==> config.mk <==
export PLATFORM = ihp-sg13g2
export DESIGN_NAME = issue_scoreboard
export DESIGN_NICKNAME = d
export VERILOG_FILES = /design/src/rtl/issue_scoreboard.sv
export SDC_FILE = /design/constraint.sdc
export NUM_CORES = 1
export LEC_CHECK = 0
export BUFFER_PORTS_ARGS = -buffer_cell sg13g2_buf_2
export CORE_MARGIN = 18
export CORE_UTILIZATION = 57
export CTS_CLUSTER_SIZE = 4
export DETAILED_ROUTE_END_ITERATION = 10
export GPL_ROUTABILITY_DRIVEN = 0
export PLACE_DENSITY = 0.9
export SETUP_SLACK_MARGIN = 0.02
export SLEW_MARGIN = 20
export SYNTH_ARGS = -nofsm -noshare
export SYNTH_HDL_FRONTEND = slang
export SYNTH_SLANG_ARGS = --single-unit
export TNS_END_PERCENT = 20
==> constraint.sdc <==
create_clock -name clk -period 2.1 [get_ports clk]
set_input_delay 0.21 -clock clk [delete_from_list [all_inputs] [get_ports clk]]
set_output_delay 0.21 -clock clk [all_outputs]
set_load 0.01 [all_outputs]
==> src/rtl/issue_scoreboard.sv <==
// Latency-aware register scoreboard and issue controller that sits beside decode.
// Optional macro SCOREBOARD_FORWARDING_EN: results are consumable from the bypass network (no writeback wait).
module issue_scoreboard #(
   parameter int LAT_ALU  = 1,
   parameter int LAT_LOAD = 2,
   parameter int LAT_MUL  = 3,
   parameter int LAT_DIV  = 16
) (
   input  logic        clk,
   input  logic        rst,
   input  logic        issueValid,
   input  logic [4:0]  rs1Addr,
   input  logic        rs1Use,
   input  logic [4:0]  rs2Addr,
   input  logic        rs2Use,
   input  logic [4:0]  rdAddr,
   input  logic        rdWEnable,
   input  logic [1:0]  unitClass,
   input  logic        flush,
   input  logic        memStall,
   output logic        isDataHazard,
   output logic        isStructHazard,
   output logic        stall,
   output logic        issueAccept,
   output logic        divBusy,
   output logic [31:0] pendingMask
);

`ifdef SCOREBOARD_FORWARDING_EN
   localparam int WB_EXTRA = 0;
`else
   localparam int WB_EXTRA = 2;
`endif

   typedef enum logic [1:0] {
      UC_ALU  = 2'd0,
      UC_LOAD = 2'd1,
      UC_MUL  = 2'd2,
      UC_DIV  = 2'd3
   } unitClassT;

   localparam logic [4:0] DIV_BUSY = 5'(LAT_DIV - 1);

   if (LAT_DIV < 2 || LAT_DIV + WB_EXTRA > 31) begin : gBadDivLat
      $error("issue_scoreboard: need 2 <= LAT_DIV and LAT_DIV + WB_EXTRA <= 31");
   end
   if (LAT_ALU < 1 || LAT_LOAD < 1 || LAT_MUL < 1 ||
       LAT_ALU + WB_EXTRA > 31 || LAT_LOAD + WB_EXTRA > 31 || LAT_MUL + WB_EXTRA > 31) begin : gBadUnitLat
      $error("issue_scoreboard: unit latencies must be in 1..31 including writeback delay");
   end

   function automatic logic [4:0] effLat(input logic [1:0] uc);
      case (unitClassT'(uc))
         UC_ALU:  effLat = 5'(LAT_ALU + WB_EXTRA);
         UC_LOAD: effLat = 5'(LAT_LOAD + WB_EXTRA);
         UC_MUL:  effLat = 5'(LAT_MUL + WB_EXTRA);
         default: effLat = 5'(LAT_DIV + WB_EXTRA);
      endcase
   endfunction

   logic [4:0] cnt [32];
   logic [4:0] divCnt;
   logic [4:0] issueLat;
   logic       isDiv;
   logic       rawHaz;
   logic       wawHaz;
   logic       wrTrack;

   always_comb begin
      issueLat = effLat(unitClass);
      isDiv    = (unitClass == UC_DIV);
      rawHaz   = (rs1Use && rs1Addr != 5'd0 && cnt[rs1Addr] != 5'd0) ||
                 (rs2Use && rs2Addr != 5'd0 && cnt[rs2Addr] != 5'd0);
      // A younger write must not land before an older, slower one to the same rd.
      wawHaz   = rdWEnable && rdAddr != 5'd0 && cnt[rdAddr] > issueLat;
   end

   always_comb begin
      isDataHazard   = issueValid && (rawHaz || wawHaz);
      isStructHazard = issueValid && isDiv && divCnt != 5'd0;
      stall          = isDataHazard || isStructHazard || memStall;
      issueAccept    = issueValid && !stall && !flush;
      wrTrack        = issueAccept && rdWEnable && rdAddr != 5'd0;
      divBusy        = (divCnt != 5'd0);
   end

   always_comb begin
      pendingMask = '0;
      for (int i = 1; i < 32; i++) begin
         pendingMask[i] = (cnt[i] != 5'd0);
      end
   end

   // Counts exclude the issue cycle itself, so a value of L-1 is loaded:
   // a 1-cycle producer is already consumable by the next decode.
   always_ff @(posedge clk or negedge rst) begin
      if (!rst) begin
         for (int i = 0; i < 32; i++) begin
            cnt[i] <= '0;
         end
         divCnt <= '0;
      end else if (!memStall) begin
         for (int i = 1; i < 32; i++) begin
            if (wrTrack && rdAddr == 5'(i)) begin
               cnt[i] <= issueLat - 5'd1;
            end else if (cnt[i] != 5'd0) begin
               cnt[i] <= cnt[i] - 5'd1;
            end
         end
         if (issueAccept && isDiv) begin
            divCnt <= DIV_BUSY;
         end else if (divCnt != 5'd0) begin
            divCnt <= divCnt - 5'd1;
         end
      end
   end

`ifndef SYNTHESIS
   aNoAcceptOnStall: assert property (@(posedge clk) disable iff (!rst) !(issueAccept && stall));
   aDivBound:        assert property (@(posedge clk) disable iff (!rst) divCnt <= DIV_BUSY);
   aX0Untracked:     assert property (@(posedge clk) disable iff (!rst) !pendingMask[0]);
`endif

endmodule

==> out/qor.yml, run 1 <==
wl_per_cell_um: 35.88
max_fanout_violation_count: 1
drt.antenna.violating_nets: 0
grt_start_max_net_pins: 17
synth.net_count: 1699
cp_slowest_cell: "sg13g2_or4_1"
predominant_post_synthesis_flop_cell: "sg13g2_dfrbpq_1"
count_of_buffering_cells_on_the_critical_path_with_inverters_included: 5
critPathArrivalTime_ns: 2.35
die-area_um2: 58470
tritoncts_num_sinks: 160
initial_utilization_pct: 57.58
post_synth.cell_area_avg_um2: 14.42
synthDominantAreaCellType: "sg13g2_dfrbpq_1"
grtUsageTotal_pct: 15.60
drt_first_pass_iters: 5
place_hpwl_mm: 51.38
finalWorstSetupSlack_ns: -0.4607
syn_inst: 1674
antenna_found_initial: 0
yosysTopAreaCellShare_pct: 32.47
p_leak_uw: 1.096
synth_cell_types: 36
outcome: "complete, but fails checks"
yosysSeqAreaShare_pct: 32.47
final_hold_viol_count: 0
cts_made_buffers: 49
critical_path.max_fanout: 2
drv_slew: 0
timing.critical_path.cells: "nor4_2 -> nor2b_1 -> mux2_1 -> a221oi_1 -> or4_1 -> buf_1 -> nand3b_1 -> buf_1 -> nor4_2 -> buf_4 -> buf_8 -> buf_8"
design.portCount: 62
worstMarginPinSlew_ns: 0.5923
core_area_um2: 41930
hold_class: "input port to asynchronous set/reset pin"
area_contributors_post_synth: "sg13g2_dfrbpq_1 (32%), sg13g2_mux2_1 (8.0%), sg13g2_mux4_1 (5.8%), sg13g2_buf_1 (4.9%), sg13g2_o21ai_1 (4.9%)"
fmax_mhz: 390.5
taps: 0
min_period_over_period_pct: 121.9
design.final.nets: 2028
type_of_the_setup_path_with_the_least_slack: "flop to output port"
rsz0062_at_grt: "true"
most-common-layout-cells: "sg13g2_buf_1 (368), sg13g2_dfrbpq_1 (157), sg13g2_buf_2 (135)"
route.detailed.drc: 0
required_ns: 1.89
first_global_vias: 13980
drt-initial-drc-count: 1946
layout-drive-gt1-share_pct: 16.59
max-slew-margin-rel_pct: 76.38
ctsLongestPathBuffers: 3
multi_input_area_um2: 13390
total_power_uw: 14480
clk-insertion-delay-late_ns: 0.39
crit_family: "simple AND/OR/NAND/NOR gates"
syn_area_um2: 24140
worst_setup_hold_path_clk_slew_ns: 0.03
grt-ovfl-total: 0
vias_per_std_cell: 7.767
postSynthRegisterBits: 160
p_per_area_nw_per_um2: 509.1
dr_total_vias: 15540
route.final.wire_length_mm: 71.80
maxCapViolCount: 0
areaGrowthSynthToFinish_pct: 17.83
antenna-diode-count: 0
grt_pass1_wl_mm: 104.5
tritoncts: "built"
final.min_clock_period_ns: 2.561
startpoint_type: "flop"
skew_ns: 0.02534
failing_checks: "fanout limit, setup timing"
yosys_synthesis_warning_count: 1
ctsRootBufferMaster: "sg13g2_buf_8"
nFillCells: 1799
setup-violations-final: 162
io_buffer_count: 60
seqCellArea_um2: 7844
vdd.ir_drop.worst_v: 0.01800
cts-htree-levels: 5
crit_path_largest_cell_delay_ns: 0.26
layout_commonest_cell: "sg13g2_buf_1"
die_height_um: 241.8
chipWidth_um: 241.8
end_kind: "output port"
row_count: 54
fin_hold_ws_ns: 0.1161
==> report_power, final <==
| group | internal, µW | switching [µW] | total (µW) |
|---|---|---|---|
| Combinational | 2300 | 2920 | 5220 |
| Sequential | 5340 | 520 | 5860 |
| Clock | 2260 | 1140 | 3410 |
==> stage by stage <==
step / cells / instance area, µm² / setup WS (ns) / util (%) / setup TNS (ns)
4_1_cts: 1996 / 28120 / -0.3590 / 67.06 / -31.49
6_report: 2001 / 28450 / -0.4607 / 67.84 / -48.10
3_5_place_dp: 1927 / 26110 / -0.3833 / 62.28 / -43.91
3_3_place_gp: 1927 / 26110 / -0.2602 / 62.28 / -30.64
2_1_floorplan: 1674 / 24140 / 0.01949 / - / 0
5_1_grt: 2001 / 28450 / -0.5370 / 67.84 / -57.96
==> sequential cells by signal, indices dropped and copies added (netlist names) <==
register / count
cnt: 155
divCnt: 5
==> timing repair <==
item	CTS	global route
pin swaps	50	31
hold endpoints to repair	0	0
resized for setup	67	42
setup buffers	25	9
hold buffers	0	0
endpoints found under the setup margin	162	162
==> synthesized netlist by cell type (7+ instances only) <==
library cell / instances
sg13g2_nor3_1: 48
sg13g2_nand2b_1: 51
sg13g2_mux2_1: 106
sg13g2_o21ai_1: 130
sg13g2_mux4_1: 37
sg13g2_nand3b_1: 33
sg13g2_or2_1: 32
sg13g2_dfrbpq_1: 160
sg13g2_nor2b_1: 22
sg13g2_a221oi_1: 16
sg13g2_buf_1: 164
sg13g2_buf_4: 41
sg13g2_buf_2: 71
sg13g2_and2_1: 41
sg13g2_nand3_1: 105
sg13g2_nor4_1: 24
sg13g2_nor4_2: 21
sg13g2_nand4_1: 34
sg13g2_nand2_1: 126
sg13g2_a22oi_1: 44
sg13g2_and4_1: 17
sg13g2_a21oi_1: 66
sg13g2_a21o_1: 50
sg13g2_or3_1: 19
sg13g2_or4_1: 7
sg13g2_buf_8: 8
sg13g2_nor2_1: 104
sg13g2_inv_1: 68
==> path summary, 6_finish.rpt <==
path | start | end | slack (ns) | cells past startpoint
max | cnt[125]$_DFFE_PN0P_ | issueAccept | -0.46 | 12
min | rst | cnt[31]$_DFFE_PN0P_ | 0.12 | 1
max reg2reg | cnt[125]$_DFFE_PN0P_ | cnt[31]$_DFFE_PN0P_ | -0.46 | 15
min reg2reg | divCnt[4]$_DFFE_PN0P_ | divCnt[4]$_DFFE_PN0P_ | 0.28 | 2
max in group asynchronous | rst | cnt[78]$_DFFE_PN0P_ | 1.31 | 4
min in group clk | memStall | divCnt[0]$_DFFE_PN0P_ | 0.21 | 4
==> per-layer routing <==
metal / wire (µm) / track usage (%)
Metal2: 29770 / 38.30
Metal4: 13280 / 4.088
Metal5: 737 / 0
Metal3: 28020 / 22.22
==> worst reg2reg max path, stage delays in order (launching register included) <==
cell and delay (ns):
sg13g2_dfrbpq_1 0.19, sg13g2_nor4_2 0.15, sg13g2_nor2b_1 0.21, sg13g2_mux2_1 0.15, sg13g2_a221oi_1 0.17, sg13g2_or4_1 0.26, sg13g2_buf_1 0.09, sg13g2_nand3b_1 0.14
sg13g2_buf_1 0.11, sg13g2_nor4_2 0.18, sg13g2_buf_4 0.17, sg13g2_buf_8 0.08, sg13g2_nand3_1 0.20, sg13g2_buf_1 0.15, sg13g2_nand3_1 0.06, sg13g2_nand4_1 0.10
==> cells by family after synthesis <==
kind of cell           Yosys count  share of synthesized area (%)
AOI/OAI and AO/OA              306                          12.93
buffers and inverters          359                          12.75
DFF                            160                          32.47
muxes                          143                          13.81
other                            1                        0.03006
and+or+nand+nor                705                          28.02
==> final cells by class <==
type	instances	share of cell area [%]
Clock buffer	49	5.287
Sequential cell	160	27.57
Tie cell	1	0.02551
Inverter	74	1.454
Timing Repair Buffer	563	18.60
Multi-Input combinational cell	1154	47.06
(Power assumes the default switching activity.)
==> inputs of run 2 (changes only) <==
- BUFFER_PORTS_ARGS: -buffer_cell sg13g2_buf_2 -> -buffer_cell sg13g2_buf_1
- CORE_UTILIZATION: 57 -> 64
- HOLD_SLACK_MARGIN: unset -> 0.12
- PLACE_DENSITY: 0.9 -> 0.95
- clock period: 2.1 -> 2.75 ns (I/O delays scaled with it)
==> run 2 against run 1 <==
The run ends with fanout limit unresolved. Hold slack better by 0.17 ns. Clock skew fell by 0.014 ns. Global-route usage fell by 0.80 points. First-iteration DRC count fell by 16%. Total power shrank 29%. Setup slack better by 0.51 ns. Combinational power decreased by 45%. Critical path depth rose by 3. Core utilization down 1.3 points. Critical path type is now input port to output port. Largest cell class unchanged.
==> out/qor.yml, run 2 (same netlist as run 1, synthesis figures left out) <==
metal4_wirelength_mm: 9.030
ctsLongestPathBuffers: 3
end_kind: "output port"
areaGrowthSynthToFinish_pct: 2.999
failing_checks: "fanout limit"
row_count: 51
max_fanout_violation_count: 1
final_hold_viol_count: 0
die_height_um: 230.2
grt-ovfl-total: 0
finalWorstSetupSlack_ns: 0.05308
skew_ns: 0.01165
core_area_um2: 37380
tritoncts: "built"
final.min_clock_period_ns: 2.697
clk-insertion-delay-late_ns: 0.38
layout_commonest_cell: "sg13g2_buf_1"
route.final.wire_length_mm: 59.87
io_buffer_count: 60
regMostFlops: "cnt"
design.final.nets: 1704
drv_slew: 0
p_per_area_nw_per_um2: 413.4
type_of_the_setup_path_with_the_least_slack: "input port to output port"
hold_class: "flop to flop"
tritoncts_num_sinks: 160
antenna_found_initial: 0
max-slew-margin-rel_pct: 75.24
vdd.ir_drop.worst_v: 0.005951
place_hpwl_mm: 44.98
whs_path_depth: 2
r2r_cells: 12
wl_per_cell_um: 35.70
drt-initial-drc-count: 1638
antenna-diode-count: 0
total_power_uw: 10280
dr_total_vias: 13640
chipWidth_um: 230.2
startpoint_type: "input port"
vias_per_std_cell: 8.131
worstMarginPinSlew_ns: 0.6207
required_ns: 2.48
worst_setup_hold_path_clk_slew_ns: 0.02
layout-drive-gt1-share_pct: 6.738
drt_first_pass_iters: 5
critPathArrivalTime_ns: 2.42
cts-htree-levels: 5
largestRegisters: "cnt: 155 flops, divCnt: 5 flops"
drt.antenna.violating_nets: 0
first_global_vias: 12420
ctsRootBufferMaster: "sg13g2_buf_8"
initial_utilization_pct: 64.58
outcome: "complete, but fails checks"
fmax_mhz: 370.8
setup-violations-final: 0
cts_made_buffers: 49
grt_start_max_net_pins: 17
maxCapViolCount: 0
p_leak_uw: 0.9550
design.portCount: 62
critical_path.max_fanout: 8
rsz0062_at_grt: "true"
dpl_worst_slack_ns: -0.02802
taps: 0
grt_pass1_wl_mm: 90.76
most-common-layout-cells: "sg13g2_buf_1 (222), sg13g2_dfrbpq_1 (160), sg13g2_o21ai_1 (130)"
die-area_um2: 53010
min_period_over_period_pct: 98.07
metal3_wirelength_mm: 24.75
flip_flop_count_of_the_largest_register_all_copies_and_words_added: 155
route.detailed.drc: 0
wirelength_metal2_mm: 25.62
grtUsageTotal_pct: 14.81
[run 2: cell count changes in the layout (fill, tap and decap cells not counted), moves of 5 or more]
cell            previous run  this run
sg13g2_buf_16             21        16
sg13g2_and4_1              6        17
sg13g2_buf_8              74        39
sg13g2_buf_4              14         3
sg13g2_and4_2             11         0
sg13g2_a21oi_1            61        66
sg13g2_buf_1             368       222
sg13g2_nand2_1           113       125
sg13g2_nand2_2            15         3
sg13g2_buf_2             135         8
sg13g2_a21oi_2             5         0
[run 2: worst paths after layout]
path                                        from  slack, ns               endpoint
max                                    rdAddr[1]       0.05                  stall
min                        divCnt[4]$_DFFE_PN0P_       0.29  divCnt[4]$_DFFE_PN0P_
max reg2reg                  cnt[15]$_DFFE_PN0P_       0.11    cnt[76]$_DFFE_PN0P_
min reg2reg                divCnt[4]$_DFFE_PN0P_       0.29  divCnt[4]$_DFFE_PN0P_
max in group asynchronous                    rst       1.71    cnt[79]$_DFFE_PN0P_
min in group asynchronous                    rst       0.39    cnt[89]$_DFFE_PN0P_
[run 2: cell type report]
cell class | count | area (µm²)
multi-input cells | 1154 | 13240
fillers | 1736 | 12520
flip-flops and latches | 160 | 7838
repair buffers | 239 | 1869
clock buffers | 49 | 1504
inverters | 74 | 413.7
tie cells | 1 | 7.258
[run 2: timing repair]
item / in CTS / in global routing
endpoints found under the hold margin: 0 / 0
resized for setup: 0 / 6
endpoints found under the setup margin: 0 / 34
setup buffers: 0 / 4
hold buffers: 0 / 0
[run 2: metrics by stage]
step / std cells / cell area (µm²) / TNS [ns] / utilization [%] / hold WS (ns)
after floorplan: 1674 / 24140 / 0 / - / 0.2459
after global placement: 1624 / 23320 / 0 / 62.37 / 0.2586
after detailed placement: 1624 / 23320 / -0.04343 / 62.37 / 0.2750
after CTS: 1673 / 24820 / 0 / 66.39 / 0.2808
after global routing: 1677 / 24870 / -0.01618 / 66.52 / 0.2976
final: 1677 / 24870 / 0 / 66.52 / 0.2873
[run 2: report_power, final]
group          switching, µW  internal, µW
clock                    830          1730
sequential               778          4080
combinational           1520          1350
[run 2: routing by layer]
layer / track usage (%) / part of all wire, % / vias to the layer above
Metal5: 0.03978 / 0.78 / -
Metal4: 2.386 / 15 / 68
Metal3: 21.95 / 41 / 1375
Metal2: 36.61 / 43 / 6249
Metal1: - / - / 5944
[run 2: worst max-delay path, cell delays in order]
cell and delay [ns]:
sg13g2_buf_1 0.13, sg13g2_buf_8 0.13, sg13g2_buf_1 0.18, sg13g2_mux4_1 0.18, sg13g2_mux2_1 0.14, sg13g2_a22oi_1 0.12
sg13g2_nand3_1 0.14, sg13g2_nor4_1 0.28, sg13g2_a22oi_1 0.13, sg13g2_nor2b_2 0.13, sg13g2_buf_2 0.16, sg13g2_o21ai_1 0.09
sg13g2_and2_1 0.11, sg13g2_or3_1 0.14, sg13g2_buf_1 0.09
==> inputs of run 3 (changes only) <==
- CORE_MARGIN: 18 -> 17
- PLACE_DENSITY: 0.95 -> 0.8
==> run 3 against run 2 <==
Sequential share of layout area shrank 0.19 points. Via count shrank 5.5%. Flip-flop and latch count is the same. Combinational power shrank 2%. Core utilization grew 1.7 points. Clock power is essentially flat. Final cell count grew 0.78%. Setup slack gained 0.036 ns. The flow still finishes with violations (fanout limit). Count of clock-buffer cells in the layout is the same. Critical path depth shrank 3. Clock skew grew 0.0056 ns. Largest cell class unchanged. Hold slack lost 0.070 ns.
==> out/qor.yml, run 3 (same netlist as run 1, synthesis figures left out) <==
die_height_um: 228.2
crit-reg2reg-capture: "cnt[130]$_DFFE_PN0P_"
fin_hold_ws_ns: 0.2168
type_of_the_setup_path_with_the_least_slack: "flop to output port"
drv_slew: 0
rsz0062_at_grt: "false"
design.final.nets: 1717
grtUsageTotal_pct: 14.27
drt_first_pass_iters: 5
route.final.wire_length_mm: 57.21
tritoncts_num_sinks: 160
timing.rr.start: "cnt[25]$_DFFE_PN0P_"
vias_per_std_cell: 7.626
critPathArrivalTime_ns: 2.39
r2r_slack_ns: 0.11
max_fanout_violation_count: 1
outcome: "complete, but fails checks"
regMostFlops: "cnt"
critical_path.most_common_cell: "sg13g2_a22oi_1"
grt-ovfl-total: 0
required_ns: 2.48
max-slew-margin-rel_pct: 80.93
total_power_uw: 10180
cts-hold-fix-buffers: 0
route.detailed.drc: 0
cts-htree-levels: 5
antenna-diode-count: 0
ctsLongestPathBuffers: 3
drt.antenna.violating_nets: 0
crit_path_largest_cell_delay_ns: 0.27
hold_class: "input port to asynchronous set/reset pin"
die-area_um2: 52090
fmax_mhz: 375.8
critical_path.max_fanout: 8
min_period_over_period_pct: 96.77
worst_setup_hold_path_clk_slew_ns: 0.03
design.portCount: 62
p_per_area_nw_per_um2: 406.9
worstMarginPinSlew_ns: 0.4781
final_hold_viol_count: 0
finalCoreUtilization_pct: 68.26
timing.critical_path.cells: "nor4_2 -> nor2b_2 -> inv_2 -> a21o_1 -> a22oi_1 -> a22oi_1 -> a221oi_1 -> buf_2 -> o21ai_1 -> and2_1 -> or3_1 -> buf_1"
fin_setup_tns_ns: 0
grt_start_max_net_pins: 17
end_kind: "output port"
layout-drive-gt1-share_pct: 7.396
drt-initial-drc-count: 1130
tritoncts: "built"
r2r_cells: 13
cp_slowest_cell: "sg13g2_nor4_2"
setup-violations-final: 0
place_hpwl_mm: 44.06
maxCapViolCount: 0
chipWidth_um: 228.2
largestRegisters: "cnt: 155 flops, divCnt: 5 flops"
grt_pass1_wl_mm: 86.33
initial_utilization_pct: 65.88
p_leak_uw: 0.8769
vdd.ir_drop.worst_v: 0.005316
final.min_clock_period_ns: 2.661
failing_checks: "fanout limit"
nFillCells: 1798
core_area_um2: 36650
cts_made_buffers: 49
wl_per_cell_um: 33.85
io_buffer_count: 60
ctsRootBufferMaster: "sg13g2_buf_8"
finalWorstSetupSlack_ns: 0.08880
flip_flop_count_of_the_largest_register_all_copies_and_words_added: 155
layout_commonest_cell: "sg13g2_buf_1"
dr_total_vias: 12890
startpoint_type: "flop"
first_global_vias: 12200
skew_ns: 0.01722
clk-insertion-delay-late_ns: 0.39
areaGrowthSynthToFinish_pct: 3.622
row_count: 50
dpl_worst_slack_ns: 0.002430
taps: 0
most-common-layout-cells: "sg13g2_buf_1 (221), sg13g2_dfrbpq_1 (160), sg13g2_o21ai_1 (130)"
antenna_found_initial: 0
## run 3: cell count changes in the layout (fill, tap and decap cells not counted), sizes merged
| cell | previous run | this run |
|---|---|---|
| buf | 288 | 301 |
## run 3: layer usage
layer	part of all wire, %	global-route usage, %	routed length [µm]
Metal5	0.49	0.1274	279
Metal4	10	1.647	5775
Metal2	45	34.10	25960
Metal3	44	22.52	25200
## run 3: repair_timing
action | CTS | global route
endpoints found under the hold margin | 0 | 0
pin swaps | 0 | 3
setup endpoints to repair | 1 | 2
setup buffers | 0 | 5
resized for setup | 1 | 4
## run 3: worst max path at each step
stage / to / slack, ns / startpoint / depth (start not counted)
final: stall / 0.09 / cnt[25]$_DFFE_PN0P_ / 12
after global routing: stall / 0.02 / cnt[20]$_DFFE_PN0P_ / 12
after CTS: stall / 0.05 / cnt[20]$_DFFE_PN0P_ / 12
after detailed placement: cnt[69]$_DFFE_PN0P_ / 0.002 / rdAddr[1] / 16
after global placement: cnt[69]$_DFFE_PN0P_ / 0.05 / rdAddr[1] / 16
after floorplan: stall / 0.55 / rdAddr[0] / 15
## run 3: area by class of cell
cell class	count	area (µm²)	area share, %
clock buffers	49	1504	6.012
inverters	74	413.7	1.653
multi-input cells	1154	13240	52.93
flip-flops and latches	160	7838	31.33
tie cells	1	7.258	0.02901
repair buffers	252	2012	8.043
## run 3: metrics by stage
stage	std cells	cell area, µm²
4_1_cts	1685	24960
2_1_floorplan	1674	24140
3_5_place_dp	1636	23450
3_3_place_gp	1636	23450
5_1_grt	1690	25020
6_report	1690	25020
## run 3: report_power, final
| group | internal, µW | total [µW] | switching (µW) |
|---|---|---|---|
| clock | 1730 | 2560 | 830 |
| combinational | 1370 | 2810 | 1440 |
| sequential | 4080 | 4810 | 737 |
## run 3: critical path, delay by kind of cell, from the launching register on
family,cells,cell delay (ns)
DFF,1,0.26
and+or+nand+nor,4,0.73
buffers and inverters,3,0.29
AOI/OAI and AO/OA,5,0.71
